Note: the PDK is modified. The flow below ran on IHP SG13G2 with a modified .lib file, in which the cells' delays, pin capacitances and power were randomly rescaled. The results are therefore not those of the original IHP SG13G2. The other PDK files (.lef, .gds, wire RC) are unchanged.

--- config.mk ---
export PLATFORM = ihp-sg13g2
export DESIGN_NAME = rca_seq_accum
export DESIGN_NICKNAME = d
export VERILOG_FILES = /design/src/rtl/rca_seq_accum_pkg.sv /design/src/rtl/rca_seq_accum_rca.sv /design/src/rtl/rca_seq_accum.sv
export SDC_FILE = /design/constraint.sdc
export NUM_CORES = 1
export LEC_CHECK = 0
export BUFFER_PORTS_ARGS = -buffer_cell sg13g2_buf_1
export CAP_MARGIN = 20
export CORE_ASPECT_RATIO = 1.5
export CORE_MARGIN = 20
export CORE_UTILIZATION = 53
export DETAILED_ROUTE_END_ITERATION = 16
export LIB_FILES = /design/modified/sg13g2_stdcell_typ_1p20V_25C.lib
export PLACE_DENSITY_LB_ADDON = 0.1
export SYNTH_ARGS = -nofsm -noshare
export SYNTH_HDL_FRONTEND = slang
export SYNTH_SLANG_ARGS = --single-unit
--- constraint.sdc ---
create_clock -name clk -period 4.1 [get_ports clk]
set_input_delay 0 -clock clk [delete_from_list [all_inputs] [get_ports clk]]
set_output_delay 0 -clock clk [all_outputs]
set_load 0.01 [all_outputs]
--- src/rtl/rca_seq_accum_pkg.sv ---
// rca_seq_accum shared definitions.
// FSM encoding, default widths and index sizing helper.
package rca_seq_accum_pkg;

  typedef enum logic [1:0] {
    S_IDLE = 2'd0,
    S_RUN  = 2'd1,
    S_DONE = 2'd2
  } state_t;

  localparam int TOTAL_W_DEF = 32;
  localparam int CHUNK_W_DEF = 8;

  // Chunk index width; never narrower than one bit.
  function automatic int idx_w(input int n);
    return (n > 1) ? $clog2(n) : 1;
  endfunction

endpackage

--- src/rtl/rca_seq_accum_rca.sv ---
// Narrow ripple-carry adder slice.
// Shared by the sequential accumulator, one chunk per clock.
module rca_seq_accum_rca
  import rca_seq_accum_pkg::*;
#(
  parameter int WIDTH = CHUNK_W_DEF
) (
  input  logic [WIDTH-1:0] i_a,
  input  logic [WIDTH-1:0] i_b,
  input  logic             i_cin,
  output logic [WIDTH-1:0] o_sum,
  output logic             o_cout
);

  // Bit-serial carry chain through full adders.
  always_comb begin
    logic c;
    c = i_cin;
    o_sum = '0;
    for (int i = 0; i < WIDTH; i++) begin
      o_sum[i] = i_a[i] ^ i_b[i] ^ c;
      c = (i_a[i] & i_b[i]) | (c & (i_a[i] ^ i_b[i]));
    end
    o_cout = c;
  end

endmodule

--- src/rtl/rca_seq_accum.sv ---
// Multi-cycle wide add/sub/accumulate controller.
// One CHUNK_W slice is reused LSB chunk first.
module rca_seq_accum
  import rca_seq_accum_pkg::*;
#(
  parameter int TOTAL_W = TOTAL_W_DEF,
  parameter int CHUNK_W = CHUNK_W_DEF
) (
  input  logic               clk,
  input  logic               rst,
  input  logic               in_valid,
  output logic               in_ready,
  input  logic [TOTAL_W-1:0] in_a,
  input  logic [TOTAL_W-1:0] in_b,
  input  logic               in_sub,
  input  logic               in_acc,
  input  logic               acc_clr,
  output logic               out_valid,
  input  logic               out_ready,
  output logic [TOTAL_W-1:0] out_sum,
  output logic               out_cout,
  output logic               out_ovf,
  output logic               busy
);

  localparam int NCHUNK = TOTAL_W / CHUNK_W;
  localparam int IDX_W = idx_w(NCHUNK);
  localparam logic [IDX_W-1:0] LAST = IDX_W'(NCHUNK - 1);
  localparam int MSB = TOTAL_W - 1;

  state_t r_state;
  state_t w_next;

  logic [TOTAL_W-1:0] r_a;
  logic [TOTAL_W-1:0] r_b;
  logic [TOTAL_W-1:0] r_sum;
  logic [TOTAL_W-1:0] r_acc;
  logic [IDX_W-1:0]   r_idx;
  logic               r_carry;
  logic               r_accf;
  logic               r_cout;
  logic               r_ovf;

  logic [CHUNK_W-1:0] w_a_c;
  logic [CHUNK_W-1:0] w_b_c;
  logic [CHUNK_W-1:0] w_s_c;
  logic               w_co;
  logic [TOTAL_W-1:0] w_full;
  logic               w_accept;
  logic               w_last;

  assign in_ready  = (r_state == S_IDLE) && !rst;
  assign out_valid = (r_state == S_DONE);
  assign busy      = (r_state != S_IDLE);
  assign out_sum   = r_sum;
  assign out_cout  = r_cout;
  assign out_ovf   = r_ovf;
  assign w_accept  = in_valid && in_ready;
  assign w_last    = (r_idx == LAST);

  // Select the active chunk of both operands.
  always_comb begin
    w_a_c = r_a[int'(r_idx)*CHUNK_W +: CHUNK_W];
    w_b_c = r_b[int'(r_idx)*CHUNK_W +: CHUNK_W];
  end

  rca_seq_accum_rca #(
    .WIDTH(CHUNK_W)
  ) u_rca (
    .i_a   (w_a_c),
    .i_b   (w_b_c),
    .i_cin (r_carry),
    .o_sum (w_s_c),
    .o_cout(w_co)
  );

  // Merge the fresh chunk into the partial result.
  always_comb begin
    w_full = r_sum;
    w_full[int'(r_idx)*CHUNK_W +: CHUNK_W] = w_s_c;
  end

  // Next-state logic.
  always_comb begin
    w_next = r_state;
    unique case (r_state)
      S_IDLE: if (w_accept) w_next = S_RUN;
      S_RUN:  if (w_last) w_next = S_DONE;
      S_DONE: if (out_ready) w_next = S_IDLE;
      default: w_next = S_IDLE;
    endcase
  end

  // State register.
  always_ff @(posedge clk) begin
    if (rst) r_state <= S_IDLE;
    else     r_state <= w_next;
  end

  // Operand latch, chunk stepping, flags and accumulator.
  always_ff @(posedge clk) begin
    if (rst) begin
      r_a     <= '0;
      r_b     <= '0;
      r_sum   <= '0;
      r_acc   <= '0;
      r_idx   <= '0;
      r_carry <= 1'b0;
      r_accf  <= 1'b0;
      r_cout  <= 1'b0;
      r_ovf   <= 1'b0;
    end else begin
      case (r_state)
        S_IDLE: begin
          if (w_accept) begin
            r_a     <= in_acc ? (acc_clr ? '0 : r_acc) : in_a;
            r_b     <= in_sub ? ~in_b : in_b;
            r_carry <= in_sub;
            r_accf  <= in_acc;
            r_idx   <= '0;
          end
        end
        S_RUN: begin
          r_sum   <= w_full;
          r_carry <= w_co;
          r_idx   <= r_idx + IDX_W'(1);
          if (w_last) begin
            r_cout <= w_co;
            r_ovf  <= (r_a[MSB] == r_b[MSB]) &&
                      (w_s_c[CHUNK_W-1] != r_a[MSB]);
          end
        end
        default: ;
      endcase
      if (acc_clr)
        r_acc <= '0;
      else if (r_state == S_RUN && w_last && r_accf)
        r_acc <= w_full;
    end
  end

endmodule

--- ihp-sg13g2_excerpts/config.mk ---
# Some lines of ihp-sg13g2/config.mk
# A value set with ?= is a default, which the design's own settings replace.
export DONT_USE_CELLS += \
sg13g2_lgcp_1 \
sg13g2_sighold \
sg13g2_slgcp_1 \
sg13g2_dfrbp_2
export IO_PLACER_V ?= Metal2
export IO_PLACER_H ?= Metal3
export MIN_ROUTING_LAYER    ?= Metal2
export MAX_ROUTING_LAYER    ?= Metal5
--- ihp-sg13g2_excerpts/tech.lef ---
# Some lines of ihp-sg13g2/lef/sg13g2_tech.lef
LAYER Metal1
  TYPE ROUTING ;
  DIRECTION HORIZONTAL ;
  PITCH 0.42 ;
  WIDTH 0.16 ;
END Metal1
LAYER Metal2
  TYPE ROUTING ;
  DIRECTION VERTICAL ;
  PITCH 0.48 ;
  WIDTH 0.20 ;
END Metal2
LAYER Metal3
  TYPE ROUTING ;
  DIRECTION HORIZONTAL ;
  PITCH 0.42 ;
  WIDTH 0.20 ;
END Metal3
LAYER Metal4
  TYPE ROUTING ;
  DIRECTION VERTICAL ;
  PITCH 0.48 ;
  WIDTH 0.20 ;
END Metal4
LAYER Metal5
  TYPE ROUTING ;
  DIRECTION HORIZONTAL ;
  PITCH 0.42 ;
  WIDTH 0.20 ;
END Metal5
# Some lines of ihp-sg13g2/lef/sg13g2_stdcell.lef
SITE CoreSite
  CLASS CORE ;
  SIZE 0.48 BY 3.78 ;
END CoreSite
--- ihp-sg13g2_excerpts/setRC.tcl ---
# Some lines of ihp-sg13g2/setRC.tcl
# kohm/um and pF/um, for estimates until the routed wires are extracted.
set_layer_rc -layer Metal2 -resistance 2.53519E-03 -capacitance 1.69121E-04
set_layer_rc -layer Metal3 -resistance 1.54329E-03 -capacitance 1.82832E-04
set_layer_rc -layer Metal4 -resistance 6.31424E-04 -capacitance 1.66454E-04
set_layer_rc -layer Metal5 -resistance 6.84051E-04 -capacitance 8.57431E-05
set_wire_rc -signal -resistance 2.07259E-03 -capacitance 1.73072E-04
set_wire_rc -clock -resistance 2.48603E-03 -capacitance 1.44812E-04
--- ihp-sg13g2_excerpts/modified/cells.lib ---
/* modified .lib (not the original values) */
/* An excerpt, not the whole library; the values are the modified ones that the flow read. Cells:
   for some kinds of gate, the type with the most instances after synthesis of run 1. Some cells of
   the worst setup path after synthesis of run 1 are included. Delay tables are given for some arcs
   of that path, cut to the rows and columns near its slews and loads. Where several tables fit an
   arc's edges, the slowest sets its delay; tables that set no delay on this path are left out.
   Further tables are examples, with their first few index points only. Everything else is left out.
   */
/* /design/modified/sg13g2_stdcell_typ_1p20V_25C.lib (modified) */
library (sg13g2_stdcell_typ_1p20V_25C) {
  delay_model : table_lookup;
  capacitive_load_unit (1,pf);
  leakage_power_unit : "1pW";
  time_unit : "1ns";
  voltage_unit : "1V";
  nom_voltage : 1.2;
  power_lut_template (POWER_7x7ds1) {
    variable_1 : input_transition_time;
    variable_2 : total_output_net_capacitance;
  }
  lu_table_template (TIMING_DELAY_7x7ds1) {
    variable_1 : input_net_transition;
    variable_2 : total_output_net_capacitance;
  }
  power_lut_template (passive_POWER_7x1ds1) {
    variable_1 : input_transition_time;
  }
  cell (sg13g2_a21oi_1) {
    area : 9.072;
    cell_leakage_power : 195.756;
    pin (Y) {
      direction : "output";
      function : "!((A1*A2)+B1)";
      timing () {
        related_pin : "A2";
        timing_sense : negative_unate;
        timing_type : combinational;
        cell_rise (TIMING_DELAY_7x7ds1) {
          index_1 ("0.0186, 0.0966");
          index_2 ("0.001, 0.0234");
          values ( \
            "0.0708797, 0.240522", \
            "0.107231, 0.283332" \
          );
        }
      }
      internal_power () {
        related_pin : "B1";
        rise_power (POWER_7x7ds1) {
          index_1 ("0.0186, 0.0966, 0.174");
          index_2 ("0.001, 0.0234");
          values ( \
            "0.00295441, 0.00354387", \
            "0.0028761, 0.00321601", \
            "0.00307897, 0.00311517" \
          );
        }
      }
    }
    pin (A1) {
      direction : "input";
      capacitance : 0.00319476;
      rise_capacitance : 0.00316508;
      fall_capacitance : 0.00322444;
    }
    pin (A2) {
      direction : "input";
      capacitance : 0.00323246;
      rise_capacitance : 0.00328157;
      fall_capacitance : 0.00318335;
    }
    pin (B1) {
      direction : "input";
      capacitance : 0.00305099;
      rise_capacitance : 0.00312573;
      fall_capacitance : 0.00297626;
    }
  }
  cell (sg13g2_and2_1) {
    area : 9.072;
    cell_leakage_power : 126.601;
    pin (X) {
      direction : "output";
      function : "(A*B)";
      timing () {
        related_pin : "A";
        timing_sense : positive_unate;
        timing_type : combinational;
        cell_rise (TIMING_DELAY_7x7ds1) {
          index_1 ("0.0186, 0.0966, 0.174");
          index_2 ("0.001, 0.0234, 0.039");
          values ( \
            "0.0835348, 0.170203, 0.225269", \
            "0.124094, 0.211989, 0.266959", \
            "0.15071, 0.239646, 0.2949" \
          );
        }
      }
    }
    pin (A) {
      direction : "input";
      capacitance : 0.00289852;
      rise_capacitance : 0.00290058;
      fall_capacitance : 0.00289644;
    }
    pin (B) {
      direction : "input";
      capacitance : 0.00289118;
      rise_capacitance : 0.00295203;
      fall_capacitance : 0.00283032;
    }
  }
  cell (sg13g2_buf_1) {
    area : 7.2576;
    cell_leakage_power : 99.2853;
    pin (X) {
      direction : "output";
      function : "A";
    }
    pin (A) {
      direction : "input";
      capacitance : 0.00237656;
      rise_capacitance : 0.00240737;
      fall_capacitance : 0.00234575;
    }
  }
  cell (sg13g2_buf_16) {
    area : 45.36;
    pin (X) {
      direction : "output";
      function : "A";
      timing () {
        related_pin : "A";
        timing_sense : positive_unate;
        timing_type : combinational;
        cell_rise (TIMING_DELAY_7x7ds1) {
          index_1 ("0.0186, 0.0966, 0.174");
          index_2 ("0.001, 0.3744");
          values ( \
            "0.0805962, 0.187116", \
            "0.134798, 0.243037", \
            "0.169957, 0.2811" \
          );
        }
      }
    }
    pin (A) {
      direction : "input";
      capacitance : 0.0179024;
      rise_capacitance : 0.0182026;
      fall_capacitance : 0.0176022;
    }
  }
  cell (sg13g2_dfrbpq_1) {
    area : 48.9888;
    cell_leakage_power : 806.615;
    pin (Q) {
      direction : "output";
      function : "IQ";
      timing () {
        related_pin : "CLK";
        timing_sense : non_unate;
        timing_type : rising_edge;
        cell_rise (TIMING_DELAY_7x7ds1) {
          index_1 ("0.0186, 0.0966");
          index_2 ("0.001, 0.0234");
          values ( \
            "0.234468, 0.332334", \
            "0.290824, 0.389553" \
          );
        }
      }
    }
    pin (CLK) {
      direction : "input";
      capacitance : 0.00365598;
      rise_capacitance : 0.00391954;
      fall_capacitance : 0.00334848;
      internal_power () {
        rise_power (passive_POWER_7x1ds1) {
          index_1 ("0.0186, 0.0966, 0.174");
          values ( \
            "0.0197738, 0.0190823, 0.0191296" \
          );
        }
      }
    }
    pin (D) {
      direction : "input";
      capacitance : 0.0018739;
      rise_capacitance : 0.00186058;
      fall_capacitance : 0.00188723;
    }
    pin (RESET_B) {
      direction : "input";
      capacitance : 0.00671439;
      rise_capacitance : 0.0067275;
      fall_capacitance : 0.00670346;
    }
    ff (IQ,IQN) {
      clear : "RESET_B'";
      clocked_on : "CLK";
      next_state : "D";
    }
  }
  cell (sg13g2_inv_1) {
    area : 5.4432;
    cell_leakage_power : 78.124;
    pin (Y) {
      direction : "output";
      function : "!(A)";
      timing () {
        related_pin : "A";
        timing_sense : negative_unate;
        timing_type : combinational;
        cell_rise (TIMING_DELAY_7x7ds1) {
          index_1 ("0.0186, 0.0966, 0.174");
          index_2 ("0.001, 0.0234, 0.039");
          values ( \
            "0.0230325, 0.0950845, 0.143513", \
            "0.0446134, 0.142664, 0.193023", \
            "0.0553944, 0.180354, 0.236585" \
          );
        }
      }
    }
    pin (A) {
      direction : "input";
      capacitance : 0.0026954;
      rise_capacitance : 0.00274405;
      fall_capacitance : 0.00264677;
    }
  }
  cell (sg13g2_mux4_1) {
    area : 38.1024;
    cell_leakage_power : 804.407;
    pin (X) {
      direction : "output";
      function : "(A0*(!S0*!S1))+(A1*(S0*!S1))+(A2*(!S0*S1))+(A3*(S0*S1))";
      timing () {
        related_pin : "S0";
        timing_sense : negative_unate;
        timing_type : combinational;
        when : "(A2 * !A3 * S1)";
        cell_fall (TIMING_DELAY_7x7ds1) {
          index_1 ("0.0186, 0.0966");
          index_2 ("0.001, 0.0234");
          values ( \
            "0.263027, 0.372302", \
            "0.316478, 0.425562" \
          );
        }
      }
    }
    pin (A0) {
      direction : "input";
      capacitance : 0.00331106;
      rise_capacitance : 0.0033628;
      fall_capacitance : 0.00325931;
    }
    pin (A1) {
      direction : "input";
      capacitance : 0.00328409;
      rise_capacitance : 0.00333265;
      fall_capacitance : 0.00323554;
    }
    pin (A2) {
      direction : "input";
      capacitance : 0.00330945;
      rise_capacitance : 0.00335913;
      fall_capacitance : 0.00325977;
    }
    pin (A3) {
      direction : "input";
      capacitance : 0.00338294;
      rise_capacitance : 0.00343123;
      fall_capacitance : 0.00333464;
    }
    pin (S0) {
      direction : "input";
      capacitance : 0.00981605;
      rise_capacitance : 0.0116985;
      fall_capacitance : 0.00793361;
    }
    pin (S1) {
      direction : "input";
      capacitance : 0.00597148;
      rise_capacitance : 0.00603723;
      fall_capacitance : 0.00590573;
    }
  }
  cell (sg13g2_nand2_1) {
    area : 7.2576;
    cell_leakage_power : 73.121;
    pin (Y) {
      direction : "output";
      function : "!(A*B)";
      timing () {
        related_pin : "A";
        timing_sense : negative_unate;
        timing_type : combinational;
        cell_rise (TIMING_DELAY_7x7ds1) {
          index_1 ("0.0186, 0.0966, 0.174");
          index_2 ("0.001, 0.0234");
          values ( \
            "0.0268072, 0.102495", \
            "0.0515726, 0.152825", \
            "0.0639316, 0.192703" \
          );
        }
      }
    }
    pin (A) {
      direction : "input";
      capacitance : 0.00314566;
      rise_capacitance : 0.00319113;
      fall_capacitance : 0.0031002;
    }
    pin (B) {
      direction : "input";
      capacitance : 0.00324615;
      rise_capacitance : 0.00337467;
      fall_capacitance : 0.00311762;
    }
  }
  cell (sg13g2_nor2_1) {
    area : 7.2576;
    cell_leakage_power : 111.117;
    pin (Y) {
      direction : "output";
      function : "!(A+B)";
      internal_power () {
        related_pin : "B";
        rise_power (POWER_7x7ds1) {
          index_1 ("0.0186, 0.0966");
          index_2 ("0.001, 0.0234");
          values ( \
            "0.00276967, 0.00328771", \
            "0.00266624, 0.00297364" \
          );
        }
      }
    }
    pin (A) {
      direction : "input";
      capacitance : 0.00310149;
      rise_capacitance : 0.00307242;
      fall_capacitance : 0.00313056;
    }
    pin (B) {
      direction : "input";
      capacitance : 0.00297744;
      rise_capacitance : 0.00305263;
      fall_capacitance : 0.00290225;
    }
  }
  cell (sg13g2_nor4_2) {
    area : 21.7728;
    pin (Y) {
      direction : "output";
      function : "!(A+B+C+D)";
      timing () {
        related_pin : "B";
        timing_sense : negative_unate;
        timing_type : combinational;
        cell_rise (TIMING_DELAY_7x7ds1) {
          index_1 ("0.0186, 0.0966");
          index_2 ("0.001, 0.0468, 0.078");
          values ( \
            "0.100018, 0.358336, 0.53178", \
            "0.123866, 0.383434, 0.557224" \
          );
        }
      }
    }
    pin (A) {
      direction : "input";
      capacitance : 0.00587406;
      rise_capacitance : 0.0058062;
      fall_capacitance : 0.00594191;
    }
    pin (B) {
      direction : "input";
      capacitance : 0.0058315;
      rise_capacitance : 0.00581381;
      fall_capacitance : 0.00584919;
    }
    pin (C) {
      direction : "input";
      capacitance : 0.0057855;
      rise_capacitance : 0.00581415;
      fall_capacitance : 0.00575685;
    }
    pin (D) {
      direction : "input";
      capacitance : 0.00564465;
      rise_capacitance : 0.00583305;
      fall_capacitance : 0.00545625;
    }
  }
  cell (sg13g2_o21ai_1) {
    area : 9.072;
    cell_leakage_power : 116.509;
    pin (Y) {
      direction : "output";
      function : "!((A1+A2)*B1)";
      timing () {
        related_pin : "A1";
        timing_sense : negative_unate;
        timing_type : combinational;
        cell_rise (TIMING_DELAY_7x7ds1) {
          index_1 ("0.0186, 0.0966");
          index_2 ("0.001, 0.0234");
          values ( \
            "0.0735256, 0.24599", \
            "0.104883, 0.281635" \
          );
        }
      }
    }
    pin (A1) {
      direction : "input";
      capacitance : 0.00394471;
      rise_capacitance : 0.00405309;
      fall_capacitance : 0.00383634;
    }
    pin (A2) {
      direction : "input";
      capacitance : 0.0039085;
      rise_capacitance : 0.00412722;
      fall_capacitance : 0.00368978;
    }
    pin (B1) {
      direction : "input";
      capacitance : 0.00375527;
      rise_capacitance : 0.00386056;
      fall_capacitance : 0.00364998;
    }
  }
  cell (sg13g2_or2_1) {
    area : 9.072;
    cell_leakage_power : 122.938;
    pin (X) {
      direction : "output";
      function : "(A+B)";
      timing () {
        related_pin : "A";
        timing_sense : positive_unate;
        timing_type : combinational;
        cell_rise (TIMING_DELAY_7x7ds1) {
          index_1 ("0.0186, 0.0966");
          index_2 ("0.001, 0.0234");
          values ( \
            "0.045657, 0.0990962", \
            "0.0757596, 0.129623" \
          );
        }
      }
    }
    pin (A) {
      direction : "input";
      capacitance : 0.00316;
      rise_capacitance : 0.0031479;
      fall_capacitance : 0.00317208;
    }
    pin (B) {
      direction : "input";
      capacitance : 0.00294031;
      rise_capacitance : 0.00300667;
      fall_capacitance : 0.00287395;
    }
  }
  cell (sg13g2_tiehi) {
    area : 7.2576;
    cell_leakage_power : 102.196;
    pin (L_HI) {
      direction : "output";
      function : "1";
    }
  }
  cell (sg13g2_xnor2_1) {
    area : 14.5152;
    cell_leakage_power : 297.994;
    pin (Y) {
      direction : "output";
      function : "!(A^B)";
      timing () {
        related_pin : "A";
        timing_sense : non_unate;
        timing_type : combinational;
        cell_rise (TIMING_DELAY_7x7ds1) {
          index_1 ("0.0186, 0.0966, 0.174");
          index_2 ("0.001, 0.0234, 0.039");
          values ( \
            "0.042429, 0.145404, 0.215551", \
            "0.0639115, 0.170495, 0.240926", \
            "0.0772568, 0.192166, 0.263206" \
          );
        }
      }
    }
    pin (A) {
      direction : "input";
      capacitance : 0.00618397;
      rise_capacitance : 0.00622048;
      fall_capacitance : 0.00614746;
    }
    pin (B) {
      direction : "input";
      capacitance : 0.00559714;
      rise_capacitance : 0.00562057;
      fall_capacitance : 0.00557371;
    }
  }
}
# results with the modified .lib
---- Use of the excerpt's cells after synthesis of run 1 ----
instances and area
  library cell                   count  area of all instances (um^2)
  a21oi_1                        162    1469.7
  nor2_1                         142    1030.6
  dfrbpq_1                       136    6662.5
  nand2_1                        89     645.9
  buf_1                          58     420.9
  xnor2_1                        42     609.6
  o21ai_1                        25     226.8
  mux4_1                         16     609.6
  and2_1                         15     136.1
  or2_1                          7      63.5
  inv_1                          5      27.2
  buf_16                         3      136.1
  nor4_2                         2      43.5
  tiehi                          1      7.3
  types not in the excerpt (21)  137    1509.5
  total                          840    13598.9

---- Cell delays on the worst setup path before layout of run 1 ----
OpenSTA, ideal clock, no wires.
launch
  path type ............................... reg-to-reg
  launch clock arrival .................... 0.0000 ns
arc by arc
  library cell  arc     transitions  input transition (ns)  load (pF)  arc delay (ns)  arrival at the output (ns)
  dfrbpq_1      CLK->Q  rise->rise   0.0000                 0.0182     0.2960          0.2960
  buf_16        A->X    rise->rise   0.1248                 0.1001     0.1766          0.4726
  buf_16        A->X    rise->rise   0.0616                 0.1081     0.1413          0.6139
  mux4_1        S0->X   rise->fall   0.0606                 0.0037     0.3051          0.9190
  buf_4         A->X    fall->fall   0.0550                 0.0344     0.1487          1.0676
  o21ai_1       A1->Y   fall->rise   0.0600                 0.0029     0.1048          1.1724
  a21o_1        A1->X   rise->rise   0.0760                 0.0131     0.1876          1.3600
  mux2_1        S->X    rise->fall   0.0873                 0.0058     0.2461          1.6061
  nor4_2        B->Y    fall->rise   0.0587                 0.0214     0.2275          1.8336
  mux2_1        S->X    rise->fall   0.2256                 0.0032     0.2833          2.1169
  a21oi_1       A2->Y   fall->rise   0.0490                 0.0019     0.0917          2.2086
end of the path
  arrival ................................. 2.2086 ns
  data required time ...................... 3.9040 ns
  setup slack ............................. 1.6955 ns

# results with the modified .lib
==> results.toml, run 1 <==
[logic_synthesis]
synth_seq_area_share = 0.490
synth.avg_cell_area_um2 = 16.2
synth_cell_type_count = 35
syn_inst = 840
yosys_warnings = 1
ys_ff_latch = 136
synth_area_um2 = 13600

[routing]
drc_errors = 0
wire_per_inst_um = 26.1
first_pass_iters = 4
drt-total-wl_um = 32200
viasPerCell = 5.75
ant_nets = 0
vias = 7103
first_iter_violations = 516

[sta]
max_freq_mhz = 315
skew_ns = 0.0150
drv_fanout = 1
post-route-period-util = 0.773
slew_headroom = 0.812
worst_pin_slew_ns = 0.470
hold_violations = 0
period_needed_ns = 3.17
finalMaxSlewViolations = 0
rsz0062_at_grt = "false"
setup_violations = 0
setup_tns_ns = 0

[worst_setup_path]
cp-end-kind = "flop"
r2r_slack_ns = 0.93
critPathRequiredTime_ns = 4.45
slowest_stage = "dfrbpq_1"
r2r-start = "r_idx[0]"
cpPeakStageDelay_ns = 0.57
path_cells = "buf_8 -> buf_1 -> mux4_1 -> xor2_1 -> buf_1 -> a21oi_1 -> nand3_1 -> nor3_1 -> nand4_1 -> a21oi_1"
critPathBufInv = 3
startpoint_type = "flop"
critPathTopFamily = "buffers and inverters"
crit_type = "reg2reg"
critical_path_arrival_ns = 3.52
reg2reg_depth = 10
reg2reg_to = "out_sum[14]"
path_max_fanout = 8

[clock_network]
cts_tree = "built"
ctsHtreeMaxLevel = 5
clk_latency_ns = 0.58
clock_tree.buffer_depth = 3
clkTransAtPathRegs_ns = 0.04
cts_buffers = 49
root_buffer = "buf_8"
cts-resized-gates = 0
cts.sinks = 136

[placed_design]
io_buffer_count = 107
place_area_um2 = 15300
dp_hpwl_um = 24100
place.gp.congestion = 0.508

[die]
io-pin-count = 108
die_w_um = 171
tapCellCount = 0
start_util = 0.540
num_rows = 51
fp.dieH_um = 236
dieArea_um2 = 40300
core_region_area_um2 = 25200

[global_route]
grt.total_usage = 0.109
busiest_layer = "Metal2"
grtUsagemetal3 = 0.139
use_metal4 = 0.00759
grt_overflow = 0
grt_pass1_wl_um = 48300
metal2_usage = 0.311
grt_max_degree = 17
antenna_found_initial = 0
first_global_vias = 6796

[status]
status = "finished, violations left"
violations = "max-fanout violations"

[worst_hold_path]
hold_class = "in2reg"
worstHoldStart = "in_sub"
hold_path_depth = 7
hold_end = "r_carry"

[power_and_ir_drop]
vdd.ir_drop.worst_mv = 9.00
clkPwrFrac = 0.379
power.internal_w = 0.00514
swShare = 0.122
p_switching_w = 0.000712
leakagePower_nw = 857
p_comb_frac = 0.058
power_density_nw_per_um2 = 321
power_w = 0.00585
p_seq_frac = 0.564

[run]
maxCapViolCount = 0

[final_layout]
drive_gt1_frac = 0.0526
nFillCells = 1133
fin_nets = 1300
n_antenna_cell = 0
fin_area_um2 = 18200
areaGrowthSynthToFinish_pct = 34.0
-- synthesized netlist by cell type, drive strengths merged --
master / count / share of area
nand2b: 36 / 0.024
a22oi: 1 / 0.00080
nor2b: 3 / 0.0020
nand3b: 32 / 0.030
mux2: 4 / 0.0053
a21oi: 163 / 0.11
or2: 7 / 0.0047
xnor2: 42 / 0.045
dfrbpq: 136 / 0.49
nand2: 89 / 0.047
and2: 15 / 0.010
a221oi: 1 / 0.0011
tiehi: 1 / 0.00053
and4: 2 / 0.0021
nor4: 4 / 0.0048
or3: 2 / 0.0019
nor3: 17 / 0.012
nor2: 142 / 0.076
buf: 73 / 0.051
nand3: 13 / 0.0087
and3: 3 / 0.0028
mux4: 16 / 0.045
inv: 6 / 0.0028
nand4: 1 / 0.00080
o21ai: 25 / 0.017
a21o: 3 / 0.0028
xor2: 3 / 0.0032
-- cells in the final DEF, fill, tap and decap left out, drive strengths merged, types with 13 or more instances in the layout --
master / instances
nand2: 89
dfrbpq: 136
dlygate4sd3: 77
nor2: 142
buf: 256
and2: 15
xnor2: 42
mux4: 16
o21ai: 25
a21oi: 163
nand2b: 36
nand3: 13
tiehi: 136
nand3b: 32
nor3: 17
-- state kept, by name, indices dropped and copies added, names as in the netlist --
name / flops
out_ovf: 1
r_state: 2
r_idx: 2
r_accf: 1
r_b: 32
r_acc: 32
r_carry: 1
r_a: 32
out_cout: 1
out_sum: 32
-- logic make-up after synthesis --
kind of cell | synth area share
AO/OA/AOI/OAI | 0.130
multiplexers | 0.0502
AND/OR/NAND/NOR | 0.227
XOR/XNOR | 0.0480
other | 0.000534
flip-flops | 0.490
buffers and inverters | 0.0540
-- layer usage --
layer	wire (um)	share of wire	up-vias
Metal1	-	-	3605
Metal4	2600	0.081	4
Metal5	7	0.00022	-
Metal2	17900	0.56	3175
Metal3	11700	0.36	319
-- repair_timing --
| item | CTS | global route |
|---|---|---|
| setup buffers | 0 | 0 |
| hold endpoints to repair | 74 | 0 |
| hold buffers | 77 | 0 |
-- how the worst max path moves through the flow --
stage	start	to	slack, ns	cells after the start
finish	r_idx[0]	out_sum[14]	0.93	10
global placement	r_idx[0]	out_sum[30]	1.11	10
floorplan	r_idx[0]	out_ovf	1.70	10
detailed placement	r_idx[0]	out_sum[14]	0.96	10
global route	r_idx[0]	out_sum[14]	0.76	10
CTS	r_idx[0]	out_sum[14]	0.94	10
-- final cells by class --
type / instances / area, um^2 / share of cell area
Tie cell: 136 / 987 / 0.0542
Timing Repair Buffer: 276 / 2720 / 0.149
Clock buffer: 57 / 1620 / 0.0889
Multi-Input combinational cell: 624 / 6190 / 0.340
Sequential cell: 136 / 6660 / 0.366
Inverter: 6 / 38.1 / 0.00209
-- power by group through the flow --
| stage | clock, W | combinational [W] | sequential (W) |
|---|---|---|---|
| 2_1_floorplan | 0 | 0.000211 | 0.00333 |
| 3_3_place_gp | 0 | 0.000266 | 0.00334 |
| 3_5_place_dp | 0 | 0.000269 | 0.00334 |
| 4_1_cts | 0.00222 | 0.000331 | 0.00330 |
| 5_1_grt | 0.00229 | 0.000363 | 0.00330 |
| 6_report | 0.00222 | 0.000338 | 0.00330 |
-- worst min-delay path, stage by stage --
cell and delay [ns]:
buf_1 0.21, nor2_1 0.09, nand2_1 0.08, o21ai_1 0.05
a221oi_1 0.10, o21ai_1 0.06, a21oi_1 0.04
-- through the flow --
stage / hold slack [ns] / worst slack [ns] / cells / util
2_1_floorplan: 0.195 / 1.70 / 975 / -
3_3_place_gp: 0.297 / 1.11 / 1101 / 0.610
3_5_place_dp: 0.307 / 0.961 / 1101 / 0.610
4_1_cts: 0.0855 / 0.941 / 1235 / 0.724
5_1_grt: 0.198 / 0.765 / 1235 / 0.724
6_report: 0.103 / 0.930 / 1235 / 0.724
Note: power is estimated with default switching activity, not from simulation.
==> run 2, diff against run 1 <==
- clock period: 4.1 -> 3 ns (I/O delays scaled with it)
# results with the modified .lib
==> run 2 against run 1 <==
- hold slack got worse by 0.075 ns
- sequential power is 36% higher
- cell count is the same
- first-iteration DRC count grew 9.1%
- clock power is 36% higher
- the flow still finishes with violations (max-fanout violations)
- largest cell class unchanged
- clock skew down 0.0031 ns
- cell area hardly changed
- core utilization is 0.072 points lower
- global-route usage down 0.11 points
==> results.toml, run 2 (same netlist as run 1, synthesis figures left out) <==
[die]
io-pin-count = 108
fp.dieH_um = 236
die_w_um = 171
num_rows = 51
dieArea_um2 = 40300
core_region_area_um2 = 25200
tapCellCount = 0
start_util = 0.540

[sta]
period_needed_ns = 2.77
setup_violations = 0
post-route-period-util = 0.923
hold_violations = 0
finalMaxSlewViolations = 0
postLayoutSetupSlackWorst_ns = 0.232
skew_ns = 0.0120
rsz0062_at_grt = "false"
max_freq_mhz = 361
slew_headroom = 0.834
setup_tns_ns = 0
worst_pin_slew_ns = 0.416
drv_fanout = 1

[worst_setup_path]
slowest_stage = "mux4_1"
path_cells = "buf_1 -> mux4_1 -> a22oi_1 -> nand2b_1 -> a21oi_1 -> nor4_1 -> nor4_2 -> mux2_1 -> a21oi_1"
startpoint = "r_idx[0]"
critical_path_arrival_ns = 3.16
r2r-start = "r_idx[0]"
cp-end-kind = "flop"
startpoint_type = "flop"
cpPeakStageDelay_ns = 0.50
crit_top_cell = "a21oi_1"
critPathRequiredTime_ns = 3.39
crit_type = "reg2reg"
path_max_fanout = 6
reg2reg_depth = 9

[power_and_ir_drop]
vdd.ir_drop.worst_mv = 4.86
clkPwrFrac = 0.379
power.internal_w = 0.00702
p_switching_w = 0.000971
leakagePower_nw = 859
power_w = 0.00799
swShare = 0.122
p_comb_frac = 0.057
power_density_nw_per_um2 = 439
p_seq_frac = 0.564

[placed_design]
pre_cts_slack_ns = 0.175
dp_hpwl_um = 24300
io_buffer_count = 107
place.gp.congestion = 0.515

[clock_network]
ctsHtreeMaxLevel = 5
cts-resized-gates = 0
clkTransAtPathRegs_ns = 0.04
cts_tree = "built"
root_buffer = "buf_8"
clock_tree.buffer_depth = 3
cts_buffers = 49
clk_latency_ns = 0.58
cts.sinks = 136

[routing]
first_iter_violations = 563
ant_nets = 0
wire_per_inst_um = 26.1
first_pass_iters = 4
viasPerCell = 5.67
drc_errors = 0
drt-total-wl_um = 32200
vias = 7001

[worst_hold_path]
worstHoldStart = "acc_clr"
hold_class = "in2reg"
hold_path_depth = 5

[final_layout]
fin_nets = 1300
n_antenna_cell = 0
areaGrowthSynthToFinish_pct = 33.9
mostFrequentLayoutCells = "196 x buf_1, 162 x a21oi_1, 142 x nor2_1"
drive_gt1_frac = 0.0559
final_common_cell = "buf_1"

[global_route]
grt_overflow = 0
first_global_vias = 6861
grt_pass1_wl_um = 47600
grt.total_usage = 0.108
grt_max_degree = 17
antenna_found_initial = 0

[status]
status = "finished, violations left"
violations = "max-fanout violations"

[run]
maxCapViolCount = 0
[run 2: cell count changes in the layout (fill, tap and decap cells not counted)]
cell / previous run / this run
buf_2: 2 / 4
buf_4: 8 / 10
dlygate4sd3_1: 77 / 73
[run 2: path summary, 6_finish.rpt]
kind	end	slack, ns
worst max-delay path	out_ovf	0.23
worst min-delay path	r_a[10]	0.03
worst max register to register	out_ovf	0.23
worst min register to register	out_sum[31]	0.43
[run 2: repair_timing]
item                       CTS  global route
setup endpoints to repair    0             4
hold endpoints to repair    69             0
hold buffers                73             0
setup buffers                0             1
[run 2: cell type report]
cell class                 count  area, um^2
inverter                       6        38.1
multi-input combinational    624        6190
fill                        1132        6960
timing repair buffer         276        2700
sequential                   136        6660
tie                          136         987
clock buffer                  57        1620
[run 2: layer usage]
layer	GRT usage	wire [um]
Metal3	0.140	11900
Metal5	0	11
Metal2	0.307	18400
Metal4	0.00555	1820
[run 2: stage by stage]
| step | utilization | std cells | cell area [um^2] | hold slack, ns |
|---|---|---|---|---|
| floorplan | - | 975 | 14600 | 0.195 |
| global placement | 0.611 | 1104 | 15400 | 0.297 |
| detailed placement | 0.611 | 1104 | 15400 | 0.303 |
| CTS | 0.723 | 1234 | 18200 | 0.000732 |
| global route | 0.723 | 1235 | 18200 | 0.0396 |
| finish | 0.723 | 1235 | 18200 | 0.0280 |
[run 2: power groups by stage]
| stage | Clock (W) | Combinational (W) | Sequential, W |
|---|---|---|---|
| after global routing | 0.00313 | 0.000491 | 0.00450 |
| after CTS | 0.00304 | 0.000447 | 0.00450 |
| after global placement | 0 | 0.000363 | 0.00456 |
| after detailed placement | 0 | 0.000367 | 0.00456 |
| after floorplan | 0 | 0.000289 | 0.00455 |
| final | 0.00303 | 0.000457 | 0.00450 |
[run 2: critical path, delay by kind of cell, from the launching register on]
family / cells / cell delay, ns
mux: 2 / 0.81
simple gates: 3 / 0.56
compound gates: 3 / 0.52
buf+inv: 1 / 0.35
flops: 1 / 0.34
==> run 3, diff against run 2 <==
- CORE_UTILIZATION: 53 -> 30
# results with the modified .lib
==> run 3 against run 2 <==
- the run still ends with max-fanout violations unresolved
- total power increased by 0.33%
- core utilization is 31 points lower
- routed wire length rose by 8.8%
- global-route usage fell by 3.4 points
- cell area rose by 0.61%
- clock power barely moved
- hold slack gained 0.096 ns
- critical endpoint is now out_sum[14]
==> results.toml, run 3 (same netlist as run 1, synthesis figures left out) <==
[global_route]
first_global_vias = 7097
grt.total_usage = 0.0736
grt_overflow = 0
grt_pass1_wl_um = 51700
grt_max_degree = 17
antenna_found_initial = 0

[status]
status = "finished, violations left"
violations = "max-fanout violations"

[worst_hold_path]
worstHoldStart = "in_sub"
hold_end = "r_carry"
hold_class = "in2reg"
hold_path_depth = 7

[final_layout]
final_common_cell = "buf_1"
areaGrowthSynthToFinish_pct = 34.7
n_antenna_cell = 0
instances_no_fill = 1243
drive_gt1_frac = 0.0571
fin_area_um2 = 18300
fin_nets = 1308
mostFrequentLayoutCells = "196 x buf_1, 162 x a21oi_1, 142 x nor2_1"

[power_and_ir_drop]
swShare = 0.123
p_seq_frac = 0.562
vdd.ir_drop.worst_mv = 3.56
p_comb_frac = 0.058
power_w = 0.00801
power_density_nw_per_um2 = 437
leakagePower_nw = 2920
clkPwrFrac = 0.380
p_switching_w = 0.000988
power.internal_w = 0.00702

[sta]
post-route-period-util = 0.880
setup_violations = 0
slew_headroom = 0.810
finalMaxSlewViolations = 0
hold_violations = 0
skew_ns = 0.00771
rsz0062_at_grt = "false"
drv_fanout = 1
postLayoutSetupSlackWorst_ns = 0.361
max_freq_mhz = 379
setup_tns_ns = 0
worst_pin_slew_ns = 0.476
period_needed_ns = 2.64

[routing]
wire_per_inst_um = 28.2
first_iter_violations = 358
viasPerCell = 5.46
vias = 6781
first_pass_iters = 4
drt-total-wl_um = 35000
ant_nets = 0
drc_errors = 0

[placed_design]
place_area_um2 = 15400
dpl.cell_count = 1107
dp_hpwl_um = 27600
pre_cts_slack_ns = 0.381
place.gp.congestion = 0.507
io_buffer_count = 107

[worst_setup_path]
path_max_fanout = 6
r2r-start = "r_idx[0]"
reg2reg_depth = 10
crit_type = "reg2reg"
cp-end-kind = "flop"
startpoint_type = "flop"
critical_path_arrival_ns = 3.02
r2r_slack_ns = 0.36
reg2reg_to = "out_sum[14]"
critPathRequiredTime_ns = 3.38

[die]
core_region_area_um2 = 44500
tapCellCount = 0
dieArea_um2 = 64300
start_util = 0.305
fp.dieH_um = 301
io-pin-count = 108
num_rows = 68
die_w_um = 214

[clock_network]
clock_tree.buffer_depth = 3
cts_tree = "built"
ctsHtreeMaxLevel = 5
cts-resized-gates = 0
clkTransAtPathRegs_ns = 0.04
cts_buffers = 49
root_buffer = "buf_8"
clk_latency_ns = 0.59
cts.sinks = 136

[run]
maxCapViolCount = 0
-- run 3: cell types whose count changed in the layout (fill, tap and decap cells not counted), sizes merged --
cell,before,now
dlygate4sd3,73,79
buf,260,262
-- run 3: worst max-delay path by stage --
stage	startpoint	end	slack (ns)	depth (start not counted)
4_1_cts	r_state[0]	r_a[17]	0.32	8
6_report	r_idx[0]	out_sum[14]	0.36	10
5_1_grt	r_state[1]	r_a[17]	0.12	8
3_5_place_dp	r_idx[0]	r_acc[30]	0.38	10
2_1_floorplan	r_idx[0]	out_ovf	0.60	10
3_3_place_gp	r_idx[0]	out_sum[6]	0.44	10
-- run 3: routing by layer --
| layer | up-vias | GRT usage | routed length (um) |
|---|---|---|---|
| Metal5 | - | 0 | 0 |
| Metal4 | 0 | 0 | 1120 |
| Metal3 | 138 | 0.100 | 13400 |
| Metal2 | 3027 | 0.206 | 20500 |
| Metal1 | 3616 | - | - |
-- run 3: what timing repair did --
action | 4_1_cts | 5_1_grt
setup buffers | 0 | 0
hold endpoints to repair | 73 | 0
hold buffers | 79 | 0
endpoints found under the setup margin | 0 | 0
-- run 3: worst max-delay path, cell delays in order (launching register included) --
cell	delay (ns)
dfrbpq_1	0.29
buf_2	0.29
mux4_1	0.48
a22oi_1	0.21
nand2b_1	0.14
a21o_1	0.27
and4_1	0.17
nor4_2	0.13
nand4_1	0.12
buf_1	0.21
a21oi_1	0.11
-- run 3: area by class of cell --
| class | count | area [um^2] |
|---|---|---|
| clock buffer | 57 | 1620 |
| fill | 2806 | 26200 |
| inverter | 6 | 38.1 |
| multi-input combinational | 624 | 6190 |
| sequential | 136 | 6660 |
| tie | 136 | 987 |
| timing repair buffer | 284 | 2810 |
-- run 3: power groups by stage --
stage	combinational (W)	clock [W]	sequential, W
after global routing	0.000505	0.00317	0.00450
after floorplan	0.000289	0	0.00455
after global placement	0.000380	0	0.00456
after detailed placement	0.000382	0	0.00456
final	0.000465	0.00305	0.00450
after CTS	0.000465	0.00307	0.00450
-- run 3: metrics by stage --
step / utilization / hold slack [ns]
detailed placement: 0.346 / 0.297
floorplan: - / 0.195
CTS: 0.411 / 0.0920
global placement: 0.346 / 0.288
global route: 0.411 / 0.163
finish: 0.411 / 0.124
